[src/rtl/arp_pkg.sv]
// Shared ARP/Ethernet constants and the receive FSM state type.
// Used by both arp_rx and arp_tx so the two sides agree on framing.
package arp_pkg;

    localparam logic [15:0] ETH_TYPE_ARP = 16'h0806;
    localparam logic [15:0] ARP_OP_REQ   = 16'd1;
    localparam logic [15:0] ARP_OP_REPLY = 16'd2;
    localparam logic [7:0]  ETH_PREAMBLE = 8'h55;
    localparam logic [7:0]  ETH_SFD      = 8'hD5;

    localparam logic [5:0]  PRE_LAST     = 6'd7;
    localparam logic [5:0]  ETH_LAST     = 6'd13;
    localparam logic [5:0]  ARP_LAST     = 6'd27;

    typedef enum logic [2:0] {
        IDLE     = 3'd0,
        PREAMBLE = 3'd1,
        ETH_HEAD = 3'd2,
        ARP_DATA = 3'd3,
        RX_END   = 3'd4
    } arp_rx_state_t;

endpackage

[src/rtl/arp_rx.sv]
// GMII receive-side ARP parser: strips preamble/SFD, filters on destination
// MAC, EtherType and target IP, and reports the sender MAC/IP and opcode.
module arp_rx
    import arp_pkg::*;
#(
    parameter logic [47:0] BOARD_MAC = 48'h00_11_22_33_44_55,
    parameter logic [31:0] BOARD_IP  = {8'd192, 8'd168, 8'd1, 8'd10}
) (
    input  logic        clk,
    input  logic        rst,
    input  logic        gmii_rx_dv,
    input  logic [7:0]  gmii_rxd,
    output logic        arp_rx_done,
    output logic        arp_rx_type,
    output logic [47:0] src_mac,
    output logic [31:0] src_ip
);

    arp_rx_state_t state;
    logic [5:0]    cnt;
    logic [47:0]   dmac_sh;
    logic [7:0]    etype_hi;
    logic [15:0]   op_sh;
    logic [47:0]   smac_sh;
    logic [31:0]   sip_sh;
    logic [31:0]   tip_sh;

    // Full values including the byte currently on the bus, used on the
    // cycle that completes each field.
    logic [47:0] dmac_full;
    logic [15:0] etype_full;
    logic [31:0] tip_full;
    logic        dmac_ok;
    logic        op_ok;

    assign dmac_full  = {dmac_sh[39:0], gmii_rxd};
    assign etype_full = {etype_hi, gmii_rxd};
    assign tip_full   = {tip_sh[23:0], gmii_rxd};
    assign dmac_ok    = (dmac_full == BOARD_MAC) || (dmac_full == 48'hFFFF_FFFF_FFFF);
    assign op_ok      = (op_sh == ARP_OP_REQ) || (op_sh == ARP_OP_REPLY);

    always_ff @(posedge clk or posedge rst) begin
        if (rst) begin
            state       <= IDLE;
            cnt         <= '0;
            dmac_sh     <= '0;
            etype_hi    <= '0;
            op_sh       <= '0;
            smac_sh     <= '0;
            sip_sh      <= '0;
            tip_sh      <= '0;
            arp_rx_done <= 1'b0;
            arp_rx_type <= 1'b0;
            src_mac     <= '0;
            src_ip      <= '0;
        end else begin
            arp_rx_done <= 1'b0;
            case (state)
                IDLE: begin
                    if (gmii_rx_dv && gmii_rxd == ETH_PREAMBLE) begin
                        state <= PREAMBLE;
                        cnt   <= 6'd1;
                    end
                end

                PREAMBLE: begin
                    if (!gmii_rx_dv) begin
                        state <= IDLE;
                        cnt   <= '0;
                    end else if (cnt < PRE_LAST) begin
                        if (gmii_rxd == ETH_PREAMBLE) begin
                            cnt <= cnt + 6'd1;
                        end else begin
                            state <= RX_END;
                            cnt   <= '0;
                        end
                    end else begin
                        // Exactly seven preamble bytes, then the SFD.
                        state <= (gmii_rxd == ETH_SFD) ? ETH_HEAD : RX_END;
                        cnt   <= '0;
                    end
                end

                ETH_HEAD: begin
                    if (!gmii_rx_dv) begin
                        state <= IDLE;
                        cnt   <= '0;
                    end else begin
                        cnt <= cnt + 6'd1;
                        if (cnt <= 6'd5) dmac_sh <= dmac_full;
                        if (cnt == 6'd12) etype_hi <= gmii_rxd;
                        if (cnt == 6'd5 && !dmac_ok) begin
                            state <= RX_END;
                            cnt   <= '0;
                        end
                        if (cnt == ETH_LAST) begin
                            state <= (etype_full == ETH_TYPE_ARP) ? ARP_DATA : RX_END;
                            cnt   <= '0;
                        end
                    end
                end

                ARP_DATA: begin
                    if (!gmii_rx_dv) begin
                        state <= IDLE;
                        cnt   <= '0;
                    end else begin
                        cnt <= cnt + 6'd1;
                        if (cnt >= 6'd6  && cnt <= 6'd7)  op_sh   <= {op_sh[7:0], gmii_rxd};
                        if (cnt >= 6'd8  && cnt <= 6'd13) smac_sh <= {smac_sh[39:0], gmii_rxd};
                        if (cnt >= 6'd14 && cnt <= 6'd17) sip_sh  <= {sip_sh[23:0], gmii_rxd};
                        if (cnt >= 6'd24 && cnt <= 6'd27) tip_sh  <= tip_full;
                        if (cnt == ARP_LAST) begin
                            // Outputs only move together with the done pulse.
                            if (tip_full == BOARD_IP && op_ok) begin
                                src_mac     <= smac_sh;
                                src_ip      <= sip_sh;
                                arp_rx_type <= (op_sh == ARP_OP_REPLY);
                                arp_rx_done <= 1'b1;
                            end
                            state <= RX_END;
                            cnt   <= '0;
                        end
                    end
                end

                RX_END: begin
                    if (!gmii_rx_dv) begin
                        state <= IDLE;
                        cnt   <= '0;
                    end
                end

                default: begin
                    state <= IDLE;
                    cnt   <= '0;
                end
            endcase
        end
    end

endmodule

[config.mk]
export PLATFORM = asap7
export DESIGN_NAME = arp_rx
export DESIGN_NICKNAME = d
export VERILOG_FILES = /design/src/rtl/arp_pkg.sv /design/src/rtl/arp_rx.sv
export SDC_FILE = /design/constraint.sdc
export NUM_CORES = 1
export LEC_CHECK = 0
export BUFFER_PORTS_ARGS = -buffer_cell BUFx2_ASAP7_75t_R
export CAP_MARGIN = 20
export CORE_ASPECT_RATIO = 0.8
export CORE_MARGIN = 0.5
export CORE_UTILIZATION = 45
export CORNER = TC
export DETAILED_ROUTE_END_ITERATION = 12
export PLACE_DENSITY_LB_ADDON = 0.1
export SLEW_MARGIN = 25
export SYNTH_ARGS = -nofsm -noshare
export SYNTH_HDL_FRONTEND = slang
export SYNTH_SLANG_ARGS = --single-unit
export TNS_END_PERCENT = 30
[constraint.sdc]
# times in ps, capacitances in fF
create_clock -name clk -period 860 [get_ports clk]
set_clock_uncertainty 5 [all_clocks]
set_input_delay 0 -clock clk [delete_from_list [all_inputs] [get_ports clk]]
set_output_delay 0 -clock clk [all_outputs]
set_load 0.5 [all_outputs]
==> impl_summary.md, run 1 <==
Worst setup path
The cell that appears most often on the critical path is BUFx24. STA puts the critical path data arrival time at 638 ps. The largest fanout of any net on the critical path is 75.

The critical path launch point type is a register. The nature of the critical path endpoint is a register. For this design, the slowest cell found on the critical path is DFFASRHQNx1.

The sum of buffers and inverters on the critical path is 4. On the worst path, the slowest cell contributes a delay of 79 ps. The critical path goes through INVx1 > AND4x2 > AND5x2 > AND3x1 > AND4x1 > BUFx10 > BUFx24 > BUFx24 > OA21x2. Data on the critical path is required at its endpoint by 920 ps.

The kind of critical path is register to register. The category of cells accounting for the largest share of critical-path delay is simple AND/OR/NAND/NOR gates.

Pwr
The internal power is 0.426 mW. Of the total power, registers draw 47.1%. The share of power burned in combinational logic is 8.7%.

The standby leakage power is 163 nW. The maximum resistive drop on vdd is 1980 µV. For this design the ratio of total power to cell area is 3010 mW/mm².

The clock network fraction of total power is 44.2%. The switching power summed over all nets is 0.170 mW. The proportion of total power due to net switching is 28.5%.

Clock network
TritonCTS built the clock tree. Counting the buffers created by CTS gives 16. The post-cts repair resize count is 0. For the worst-skew pair, the clock arrives at the later sink with an insertion delay of 86 ps. For this design, the sink count on the clock tree is 259. No sink is reached through more buffers than the 3 on the longest clock path. The buffer cell driving the clock tree root is BUFx8. CTS built an H-tree with a depth of 1. Clock-pin slew was measured on the worst setup and hold paths at 18 ps.

Placement
The routability-driven placement congestion ratio is 0.543. The detailed placement HPWL is 1.95 mm. The count of buffers inserted at the top-level ports is 92. After detailed placement, the total cell area comes to 188 µm². Prior to clock tree synthesis, the placed netlist has a worst setup slack of 375 ps.

Once placement completed, the tool counted placed cells totaling 1490.

Timing
Setup repair after global routing left no endpoint under its margin. The clock period minus final worst setup slack is 578 ps. The setup TNS is 0 ps. The number of failing hold endpoints at the final stage is 1. The final setup violation count is 0. The number of pins exceeding their max-slew limit in the final report is 0. The final hold slack is -2.80 ps.

The worst pin sits at a relative slew slack of 13.3%. The worst path meets setup with 282 ps of slack. The period utilization is 67.2%.

The transition time at the pin with the least slew margin is 277 ps. The highest clock rate is 1730 MHz.

Layout
The area growth from synthesis to layout is 15.8%. The fraction of final layout cells with drive strength greater than 1 is 30.7%. After the flow finishes, the layout carries non-filler instances totaling 1559. The antenna diode count is 0. The final design instance area without fill is 198 µm². The library cells used most frequently in the layout, excluding fill and tap cells, are DFFASRHQNx1, TIEHIx1, NAND2x1. At the end of the flow, the number of nets in the layout was 1435.

Floorplanning
The initialized floorplan defines 64 standard-cell rows. For this configuration, the core starts out at a cell density of 45.5%. The die area is 421 µm². The floorplan step defined a core boundary enclosing 376 µm². In this run the vertical extent of the chip is 18.4 µm. Pin placement for this block handled 93 I/O pins.

Measured along the x axis, the die boundary spans 22.8 µm.

Yosys
For this run, the number of Yosys warnings is 1. Dividing the synthesized area by the synthesized cell count gives 0.160 µm². Of all cell types, the one taking the most synthesized area is DFFASRHQNx1.

After Yosys synthesis, XOR and XNOR cells account for 0.187% of the synthesized area. The netlist area before placement is 171 µm². The combinational family with the most area after synthesis is simple AND/OR/NAND/NOR gates. The number of different library cells used by synthesis comes to 30. The share of the synthesized area in the top cell type is 57.3%. Of the total synthesized cell area, the portion taken by AND, OR, NAND and NOR gates is 18.8%. For this run, the register share of the synthesized area comes to 57.3%. The fraction of the mapped netlist area in adder cells is 0%.

The synthesized netlist devotes 17.6% of its cell area to compound gates. The post-synthesis register bit count is 259. The cell count after synthesis came out at 1068. Ranked by total cell area, the synthesized netlist is headed by DFFASRHQNx1, OA21x2, AOI21x1.

Routing
After detailed routing, the number of remaining DRC violations is 0. The detailed router placed 10691 vias in this run. After the first detailed-routing iteration, the DRC count stood at 280. The first detailed-routing pass ran for 4 iterations. The residual antenna-violating net count after detailed routing is 0. After detailed routing, the number of vias per cell comes to 6.86. The final routed wire length divided by cell count is 2.01 µm. The final wirelength is 3.14 mm.

Run status
The final reports fail on hold timing. The flow ran to the end, but the final reports show violations.

Worst hold path
In this run the worst hold path is classified as input pin to asynchronous set/reset pin.

GRT
The total overflow left after global routing is 0. The via count of the first global-routing pass is 9393. The peak-usage layer in the global routing report is M2. Global routing used 24.8% of the available M2 tracks. For this run, the total global-route usage over all layers was measured as 9.09%. The M3 layer usage reported by global route is 16.7%. The pin count of the biggest net entering global routing is 163. The first global-routing pass estimated 5.04 mm of wire. Global routing used 2.05% of the available M4 tracks.

Run
The number of maximum-capacitance constraint violations is 0.
## logic make-up after synthesis
logic type,Yosys count
compound gates,278
buf+inv,176
simple gates,352
xor+xnor,2
other cells,1
flops,259
## power by group through the flow
stage	combinational, mW	sequential, mW	clock (mW)
finish	0.0519	0.281	0.263
global route	0.0552	0.281	0.277
CTS	0.0513	0.281	0.267
detailed placement	0.0485	0.288	0
global placement	0.0485	0.287	0
floorplan	0.0484	0.286	0
## sequential cells by signal, summed over array words and instances, names as in the netlist
signal / cells
dmac_sh: 40
sip_sh: 32
etype_hi: 8
state: 3
arp_rx_done: 1
src_mac: 48
smac_sh: 48
src_ip: 32
arp_rx_type: 1
cnt: 6
tip_sh: 24
op_sh: 16
## per-stage QoR
step / hold WS, ps / power [mW] / util [%]
floorplan: 5.67 / 0.334 / -
global placement: 42.2 / 0.336 / 50.1
detailed placement: 42.3 / 0.336 / 50.1
CTS: 2.46 / 0.599 / 52.4
global route: 2.98 / 0.613 / 52.7
finish: -2.80 / 0.596 / 52.7
## path summary, 6_finish.rpt
kind	startpoint	end	slack, ps	cells past startpoint
max reg2reg	state[1]	src_mac[5]	282	9
min in group clk	gmii_rxd[1]	dmac_sh[1]	5	5
min reg2reg	tip_sh[17]	tip_sh[17]	52	1
max	state[1]	src_mac[5]	282	9
max in group asynchronous	rst	state[1]	638	6
min	rst	src_ip[26]	-3	5
## final cells by class
cell class                 count  area, µm²
clock inverter                 5      0.539
tap                          128       3.73
timing repair buffer         143       11.6
sequential                   259       98.2
tie                          259       11.3
clock buffer                  20       5.44
inverter                     113       4.99
multi-input combinational    632       62.5
fill                        1983        178
## tightest hold or removal path, stage by stage
cell and delay [ps]:
BUFx2 15, BUFx2 17, BUFx2 17, BUFx2 20, INVx4 64
## synth_stat cells, drive strengths merged
master	count
OAI21	1
AO22	2
OA21	142
XOR2	1
NAND2	144
AOI21	115
OR3	5
OR2	5
AND2	118
OA33	1
AND4	25
NAND3	1
OR4	17
AND3	14
DFFASRHQN	259
INV	113
AO21	14
NOR2	7
BUF	63
OR5	7
XNOR2	1
AND5	9
OAI22	2
AO32	1
TIEHI	1
## what timing repair did
action,CTS,global route
hold endpoints to repair,152,0
setup buffers,0,0
hold buffers,40,0
## metal layers
layer  vias up  part of all wire, %  routed length (µm)
M1        3924                    -                   -
M2        6214                   44                1380
M3         469                   46                1450
M4          84                  7.6                 238
M5           0                  2.1                  67
M6           0                    0                   0
M7           -                    0                   0
Power figures use the tool's default switching activity.
==> run 2, diff against run 1 <==
- clock period: 860 -> 560 ps (I/O delays scaled with it)
==> impl_summary.md, run 2 (same netlist as run 1, synthesis figures left out) <==
Pwr
The standby leakage power is 162 nW (-0.66%). The power per cell area is 4640 mW/mm² (+54%). The maximum resistive drop on vdd is 2800 µV (+42%).

Placement
The post-place setup slack came to 128 ps (-247 ps). The count of buffers inserted at the top-level ports is 92 (unchanged). The number of instances in the placed design was 1499 (+0.60%). The detailed placement HPWL was 2.06 mm (+5.6%). The routability-driven placement congestion ratio came to 0.564 (+4.0%).

Floorplanning
The row count is 64 (unchanged). The initial standard-cell utilization of the core came to 45.5% (unchanged). The area of the placeable core is 376 µm² (unchanged). The number of ports placed on the die boundary is 93 (unchanged).

The y dimension of the die is 18.4 µm (unchanged). The die area came to 421 µm² (unchanged). The die extent in x is 22.8 µm (unchanged).

Routing
The per-cell via count in the routed design is 6.83 (-0.33%). The final wirelength is 3.18 mm (+1.5%). The final routed wire length divided by cell count is 2.03 µm (+0.88%). The residual antenna-violating net count after detailed routing came to 0 (unchanged). The DRC violation count after routing came to 0 (unchanged). The total via count in the routed design is 10717 (+0.24%). The violation count after the first detailed-routing iteration was 258 (-7.9%). The number of iterations in the first detailed-routing pass is 4 (unchanged).

Layout
The antenna diode count was 0 (unchanged). The area overhead of the layout relative to synthesis was 15.9% (about the same). The net total in the final layout is 1441 (+0.42%). In the final layout, the registers with the most flip-flops are smac_sh x48, src_mac x48, dmac_sh x40. The fraction of final layout cells with drive strength greater than 1 is 31.2% (+0.43 points). The fill cell total of the finished layout is 1992 (+0.45%). The number of standard cells in the layout, taps in and fillers out is 1568 (+0.58%). The library cells used most frequently in the layout, excluding fill and tap cells, are DFFASRHQNx1, TIEHIx1, NAND2x1.

Timing
The number of pins exceeding their max-slew limit in the final report is 0 (unchanged). The clock period minus final worst setup slack is 454 ps (-124 ps). Setup repair after global routing left no endpoint under its margin. The setup TNS was 0 ps (unchanged). The highest clock rate is 2200 MHz (+27%). The relative slew slack is 31.7% (+18 points). The final setup violation count is 0 (unchanged).

The transition time at the pin with the least slew margin is 219 ps (-58.7 ps). The smallest setup slack after layout is 106 ps (-176 ps). The number of failing hold endpoints at the final stage was 0 (-1). The period utilization is 81.1% (+14 points).

Clock network
The buffers inserted during post-CTS setup optimization is 0 (unchanged). The TritonCTS clock tree is done. The number of levels the H-tree was split into is 1 (unchanged). The clock edge transition at the registers on the reported setup and hold paths is 17 ps (about the same). The maximum buffer depth of the clock tree came to 3 (unchanged).

CTS placed an instance of BUFx8 at the clock tree root. The number of buffers inserted for hold repair after clock tree synthesis is 41 (+2.5%). The number of buffers created by CTS was 16 (unchanged). The sink count of the clock tree is 259 (unchanged).

The clock latency at the later pin of the worst-skew pair is 86 ps (about the same).

Worst setup path
STA classifies the critical path startpoint as a register. The launching element of the worst setup path is state[1]. The data arrival time of the critical path came to 510 ps (-127 ps). The critical path's largest stage delay is 79 ps (about the same). The cell with the largest stage delay on the worst path is DFFASRHQNx1. The nature of the critical path endpoint is a register. The endpoint of the worst-slack reg-to-reg timing path is src_mac[37].

The largest fanout of any net on the critical path was 51 (-32%). The worst reg-to-reg setup slack is 106 ps (-176 ps). The source of the worst register-to-register timing path is state[1]. The kind of critical path is register to register.

The endpoint of the most critical setup path is src_mac[37]. The data required time at the worst endpoint is 616 ps (-304 ps). The path depth of the worst reg2reg path came to 7 (-2). The critical path goes through INVx1 > AND4x2 > AND5x2 > AND3x1 > AND4x1 > BUFx6f > OA21x2.

Run
The number of maximum-capacitance constraint violations was 0 (unchanged).

Run status
The flow ran to the end, and the final reports show no timing, DRC or antenna violations.

GRT
The total global routing overflow is 0 (unchanged). The combined global-route utilization of all metal layers was 9.23% (+0.15 points). The via count of the first global-routing pass came to 9482 (+0.95%). The global-route wire length before repair is 5.09 mm (+0.93%). The pin count of the biggest net entering global routing is 100 (-39%).

Worst hold path
The worst hold path belongs to the class input pin to register.
[run 2: stage by stage]
stage	instance area [µm²]	hold WS [ps]	power (mW)	util (%)
after floorplan	183	5.67	0.509	-
after global placement	189	37.8	0.516	50.3
after detailed placement	189	36.1	0.517	50.3
after CTS	198	3.16	0.927	52.8
after global routing	198	2.64	0.948	52.8
final	198	6.76	0.921	52.8
[run 2: per-layer routing]
layer	vias up	GRT usage (%)	part of all wire, %	wire, µm
M1	3939	-	-	-
M2	6193	24.7	43	1360
M3	500	17.5	47	1500
M4	83	2.03	7.9	250
M5	2	1.37	2.2	70
M6	0	0	0.031	1
M7	-	0	0	0
[run 2: worst min-delay path by stage]
stage	endpoint	cells after the start	start
global route	dmac_sh[6]	5	gmii_rxd[6]
floorplan	dmac_sh[0]	1	gmii_rxd[0]
global placement	src_ip[23]	2	rst
finish	etype_hi[0]	5	gmii_rxd[0]
detailed placement	src_ip[30]	2	rst
CTS	cnt[1]	5	gmii_rx_dv
[run 2: report_power, final]
| group | leakage [nW] | switching (mW) | internal (mW) |
|---|---|---|---|
| combinational | 106 | 0.0518 | 0.0290 |
| clock | 9.25 | 0.196 | 0.213 |
| sequential | 46.9 | 0.0153 | 0.416 |
| total | 162 | 0.263 | 0.658 |
[run 2: layout make-up]
cell class	instances	area, µm²	area share (%)
tie cells	259	11.3	5.71
clock inverters	7	0.598	0.301
flip-flops and latches	259	98.2	49.5
inverters	113	5.04	2.54
clock buffers	21	5.54	2.79
multi-input cells	632	62.5	31.5
repair buffers	149	11.5	5.79
well taps	128	3.73	1.88
[run 2: worst max-delay path, delay by kind of cell, from the launching register on]
family	cells	cell delay [ps]
and+or+nand+nor	4	194
AOI/OAI and AO/OA	1	40
buffers and inverters	2	77
DFF	1	79
==> run 3, diff against run 2 <==
- ABC_AREA: default -> 1
- clock period: 560 -> 470 ps (I/O delays scaled with it)
==> impl_summary.md, run 3 <==
Worst setup path
The cell with the largest stage delay on the worst path is DFFASRHQNx1. The largest fanout of any net on the critical path was 75 (+47%). The nature of the critical path endpoint is a register. Among cell families on the critical path, the largest total delay comes from simple AND/OR/NAND/NOR gates. The worst setup path is launched from a register. By instance count, the cell type seen most on the critical path is NAND2x2. The critical path's largest stage delay is 84 ps (+4 ps).

The signal on the critical path passes through NAND2x2 > OR3x1 > INVx4 > AND4x2 > NAND2x2 > NOR2x2 > BUFx10 > AO21x2. The data required time at the worst endpoint is 529 ps (-87 ps). The critical path is of the register to register type. The worst reg-to-reg setup slack is 52 ps (-54 ps). The sum of buffers and inverters on the critical path is 2 (unchanged). The data arrival time of the critical path is 477 ps (-34 ps).

Clock network
The number of buffers inserted for hold repair after clock tree synthesis was 48 (+17%). The number of buffers created by CTS came to 15 (-1). The TritonCTS clock tree is done.

The buffers inserted during post-CTS setup optimization came to 0 (unchanged). The cell sitting at the root of the clock tree is a BUFx8. The clock latency at the later pin of the worst-skew pair was 86 ps (about the same). The clock edge transition at the registers on the reported setup and hold paths is 17 ps (about the same). The sink count of the clock tree is 259 (unchanged). The number of levels the H-tree was split into is 1 (unchanged). The maximum buffer depth of the clock tree is 3 (unchanged).

Timing
The number of pins exceeding their max-slew limit in the final report was 0 (unchanged). The setup TNS was 0 ps (unchanged). The transition time at the pin with the least slew margin was 237 ps (+18.2 ps). The highest clock rate is 2390 MHz (+8.7%).

The relative slew slack is 26.0% (-5.7 points). Setup repair after global routing left no endpoint under its margin. The clock period minus final worst setup slack is 418 ps (-36.4 ps). The number of failing hold endpoints at the final stage came to 0 (unchanged).

The final setup violation count was 0 (unchanged). The period utilization is 88.9% (+7.8 points).

Yosys
The most numerous cell in the Yosys netlist is DFFASRHQNx1. The netlist area before placement was 181 µm² (+5.8%). The combinational family with the most area after synthesis is simple AND/OR/NAND/NOR gates.

Ranked by total cell area, the synthesized netlist is headed by DFFASRHQNx1, NOR2x1, AO21x1. The count of yosys warnings during synthesis is 1 (unchanged). Ranked by instance count, the synthesized netlist is headed by DFFASRHQNx1, NOR2x1, INVx1. The simple-gate share of the synthesized area is 21.5% (+2.7 points). The sequential share of the synthesized area was 54.2% (-3.2 points).

The share of the synthesized area in the top cell type is 54.2% (-3.2 points). The biggest area consumer among synthesized cells is DFFASRHQNx1. The share of the synthesized area in compound gates (AO/OA/AOI/OAI) is 14.7% (-2.8 points).

The number of distinct library cell variants in the gate-level netlist after synthesis is 37 (+23%). The per-instance average area after synthesis is 0.144 µm² (-10%). The gate count after technology mapping is 1263 (+18%).

The fraction of the mapped netlist area in adder cells is 0% (unchanged). The fraction of synthesized cell area in xor and xnor cells is 0.442% (+0.26 points). The proportion of synthesized flip-flops having asynchronous set or reset is 100% (unchanged). The most used flip-flop cell after synthesis is DFFASRHQNx1. The post-synthesis register bit count is 259 (unchanged).

GRT
The via count of the first global-routing pass is 10071 (+6.2%). The global-route wire length before repair is 5.14 mm (+1.0%). The total global routing overflow is 0 (unchanged). The combined global-route utilization of all metal layers is 8.73% (-0.50 points). The pin count of the biggest net entering global routing is 105 (+5.0%).

Floorplanning
The die area came to 444 µm² (+5.6%). The initial standard-cell utilization of the core was 45.5% (about the same). The row count was 66 (+3.1%). The y dimension of the die came to 19.0 µm (+2.7%). The area of the placeable core is 398 µm² (+5.9%). The die extent in x is 23.4 µm (+2.8%). The number of ports placed on the die boundary is 93 (unchanged).

Layout
The net total in the final layout was 1642 (+14%). The number of standard cells in the layout, taps in and fillers out is 1772 (+13%). The area taken by multi-input logic gates was 66.4 µm² (+6.2%). The largest registers in the layout are smac_sh x48, src_mac x48, dmac_sh x40.

In the layout the commonest cells are DFFASRHQNx1, TIEHIx1, NOR2x1. Compared with the post-synthesis result, the final layout area differs by 14.7%. The storage element area came to 98.2 µm² (unchanged). The antenna diode count was 0 (unchanged).

The fraction of final layout cells with drive strength greater than 1 came to 19.6% (-12 points). The fill cell total of the finished layout is 2218 (+11%).

Routing
The M3 wire length is 1.50 mm (+0.20%). The violation count after the first detailed-routing iteration is 298 (+16%). The sum of M4 wire segment lengths after detailed routing was 182 µm (-27%).

The total via count in the routed design came to 11173 (+4.3%). The final routed wire length divided by cell count was 1.78 µm (-12%). The number of iterations in the first detailed-routing pass is 4 (unchanged). The final wirelength was 3.16 mm (-0.75%). The DRC violation count after routing is 0 (unchanged). The M2 routed wirelength after detailed routing is 1.39 mm (+2.3%). The residual antenna-violating net count after detailed routing came to 0 (unchanged).

The per-cell via count in the routed design is 6.31 (-7.7%).

Worst hold path
The path class of the lowest-slack min-delay path is input pin to register.

Placement
The number of instances in the placed design came to 1698 (+13%). The routability-driven placement congestion ratio is 0.561 (-0.59%). The detailed placement HPWL is 2.09 mm (+1.4%).

The count of buffers inserted at the top-level ports is 92 (unchanged).

Pwr
The proportion of total power due to net switching was 28.2% (-0.40 points). The switching power summed over all nets came to 0.293 mW (+11%). The maximum resistive drop on vdd was 2590 µV (-7.4%). The internal power is 0.748 mW (+14%). The share of power burned in combinational logic is 8.3% (-0.5 points).

The power per cell area is 5010 mW/mm² (+7.9%). The sequential fraction of design power came to 45.3% (-1.5 points). The clock network fraction of total power is 46.4% (+2.0 points). The standby leakage power is 164 nW (+1.3%).

Run
The number of maximum-capacitance constraint violations is 0 (unchanged).

Run status
The flow ran to the end, and the final reports show no timing, DRC or antenna violations.
-- run 3: final timing paths --
kind | from | endpoint | cells past startpoint
min reg2reg | src_ip[14] | src_ip[14] | 1
max reg2reg | state[2] | src_mac[14] | 8
max | state[2] | src_mac[14] | 8
min in group asynchronous | rst | dmac_sh[21] | 7
max in group asynchronous | rst | smac_sh[23] | 8
min | gmii_rxd[1] | etype_hi[1] | 6
-- run 3: kinds of logic (layout without fill, tap and decap cells) --
group | Yosys count | after routing
DFF | 259 | 259
buffers and inverters | 294 | 413
AOI/OAI and AO/OA | 275 | 275
xor gates and xnor gates | 5 | 5
and+or+nand+nor | 429 | 429
other | 1 | 259
-- run 3: power by group through the flow --
stage	Sequential (mW)	Combinational [mW]	Clock [mW]
2_1_floorplan	0.486	0.0684	0
3_3_place_gp	0.484	0.0797	0
3_5_place_dp	0.485	0.0796	0
4_1_cts	0.472	0.0858	0.492
5_1_grt	0.472	0.0917	0.508
6_report	0.472	0.0861	0.483
-- run 3: cell type report --
class | count | share of cell area [%]
Clock inverter | 3 | 0.161
Timing Repair Buffer | 151 | 5.61
Sequential cell | 259 | 47.2
Inverter | 236 | 5.05
Clock buffer | 23 | 2.73
Tap cell | 132 | 1.85
Tie cell | 259 | 5.45
Multi-Input combinational cell | 709 | 31.9
-- run 3: layer usage --
metal	GRT usage (%)	vias up	share of wire, %
M2	23.3	6320	44
M1	-	4336	-
M7	0	-	0
M4	1.51	94	5.8
M3	16.7	423	47
M5	1.53	0	2.5
M6	0	0	0
-- run 3: per-stage QoR --
| step | instance area (µm²) | utilization, % | total power, mW | hold slack (ps) | setup slack, ps |
|---|---|---|---|---|---|
| detailed placement | 198 | 49.8 | 0.564 | 27.7 | 70.1 |
| global route | 208 | 52.2 | 1.07 | 5.23 | 42.3 |
| finish | 208 | 52.2 | 1.04 | 8.13 | 52.1 |
| floorplan | 193 | - | 0.555 | 2.90 | 116 |
| global placement | 198 | 49.8 | 0.564 | 27.6 | 82.7 |
| CTS | 208 | 52.2 | 1.05 | 5.84 | 65.2 |
-- run 3: worst reg2reg max path, stage by stage, from the launching register on --
cell         delay, ps
DFFASRHQNx1         84
NAND2x2             21
OR3x1               58
INVx4               21
AND4x2              39
NAND2x2             20
NOR2x2              21
BUFx10              38
AO21x2              93
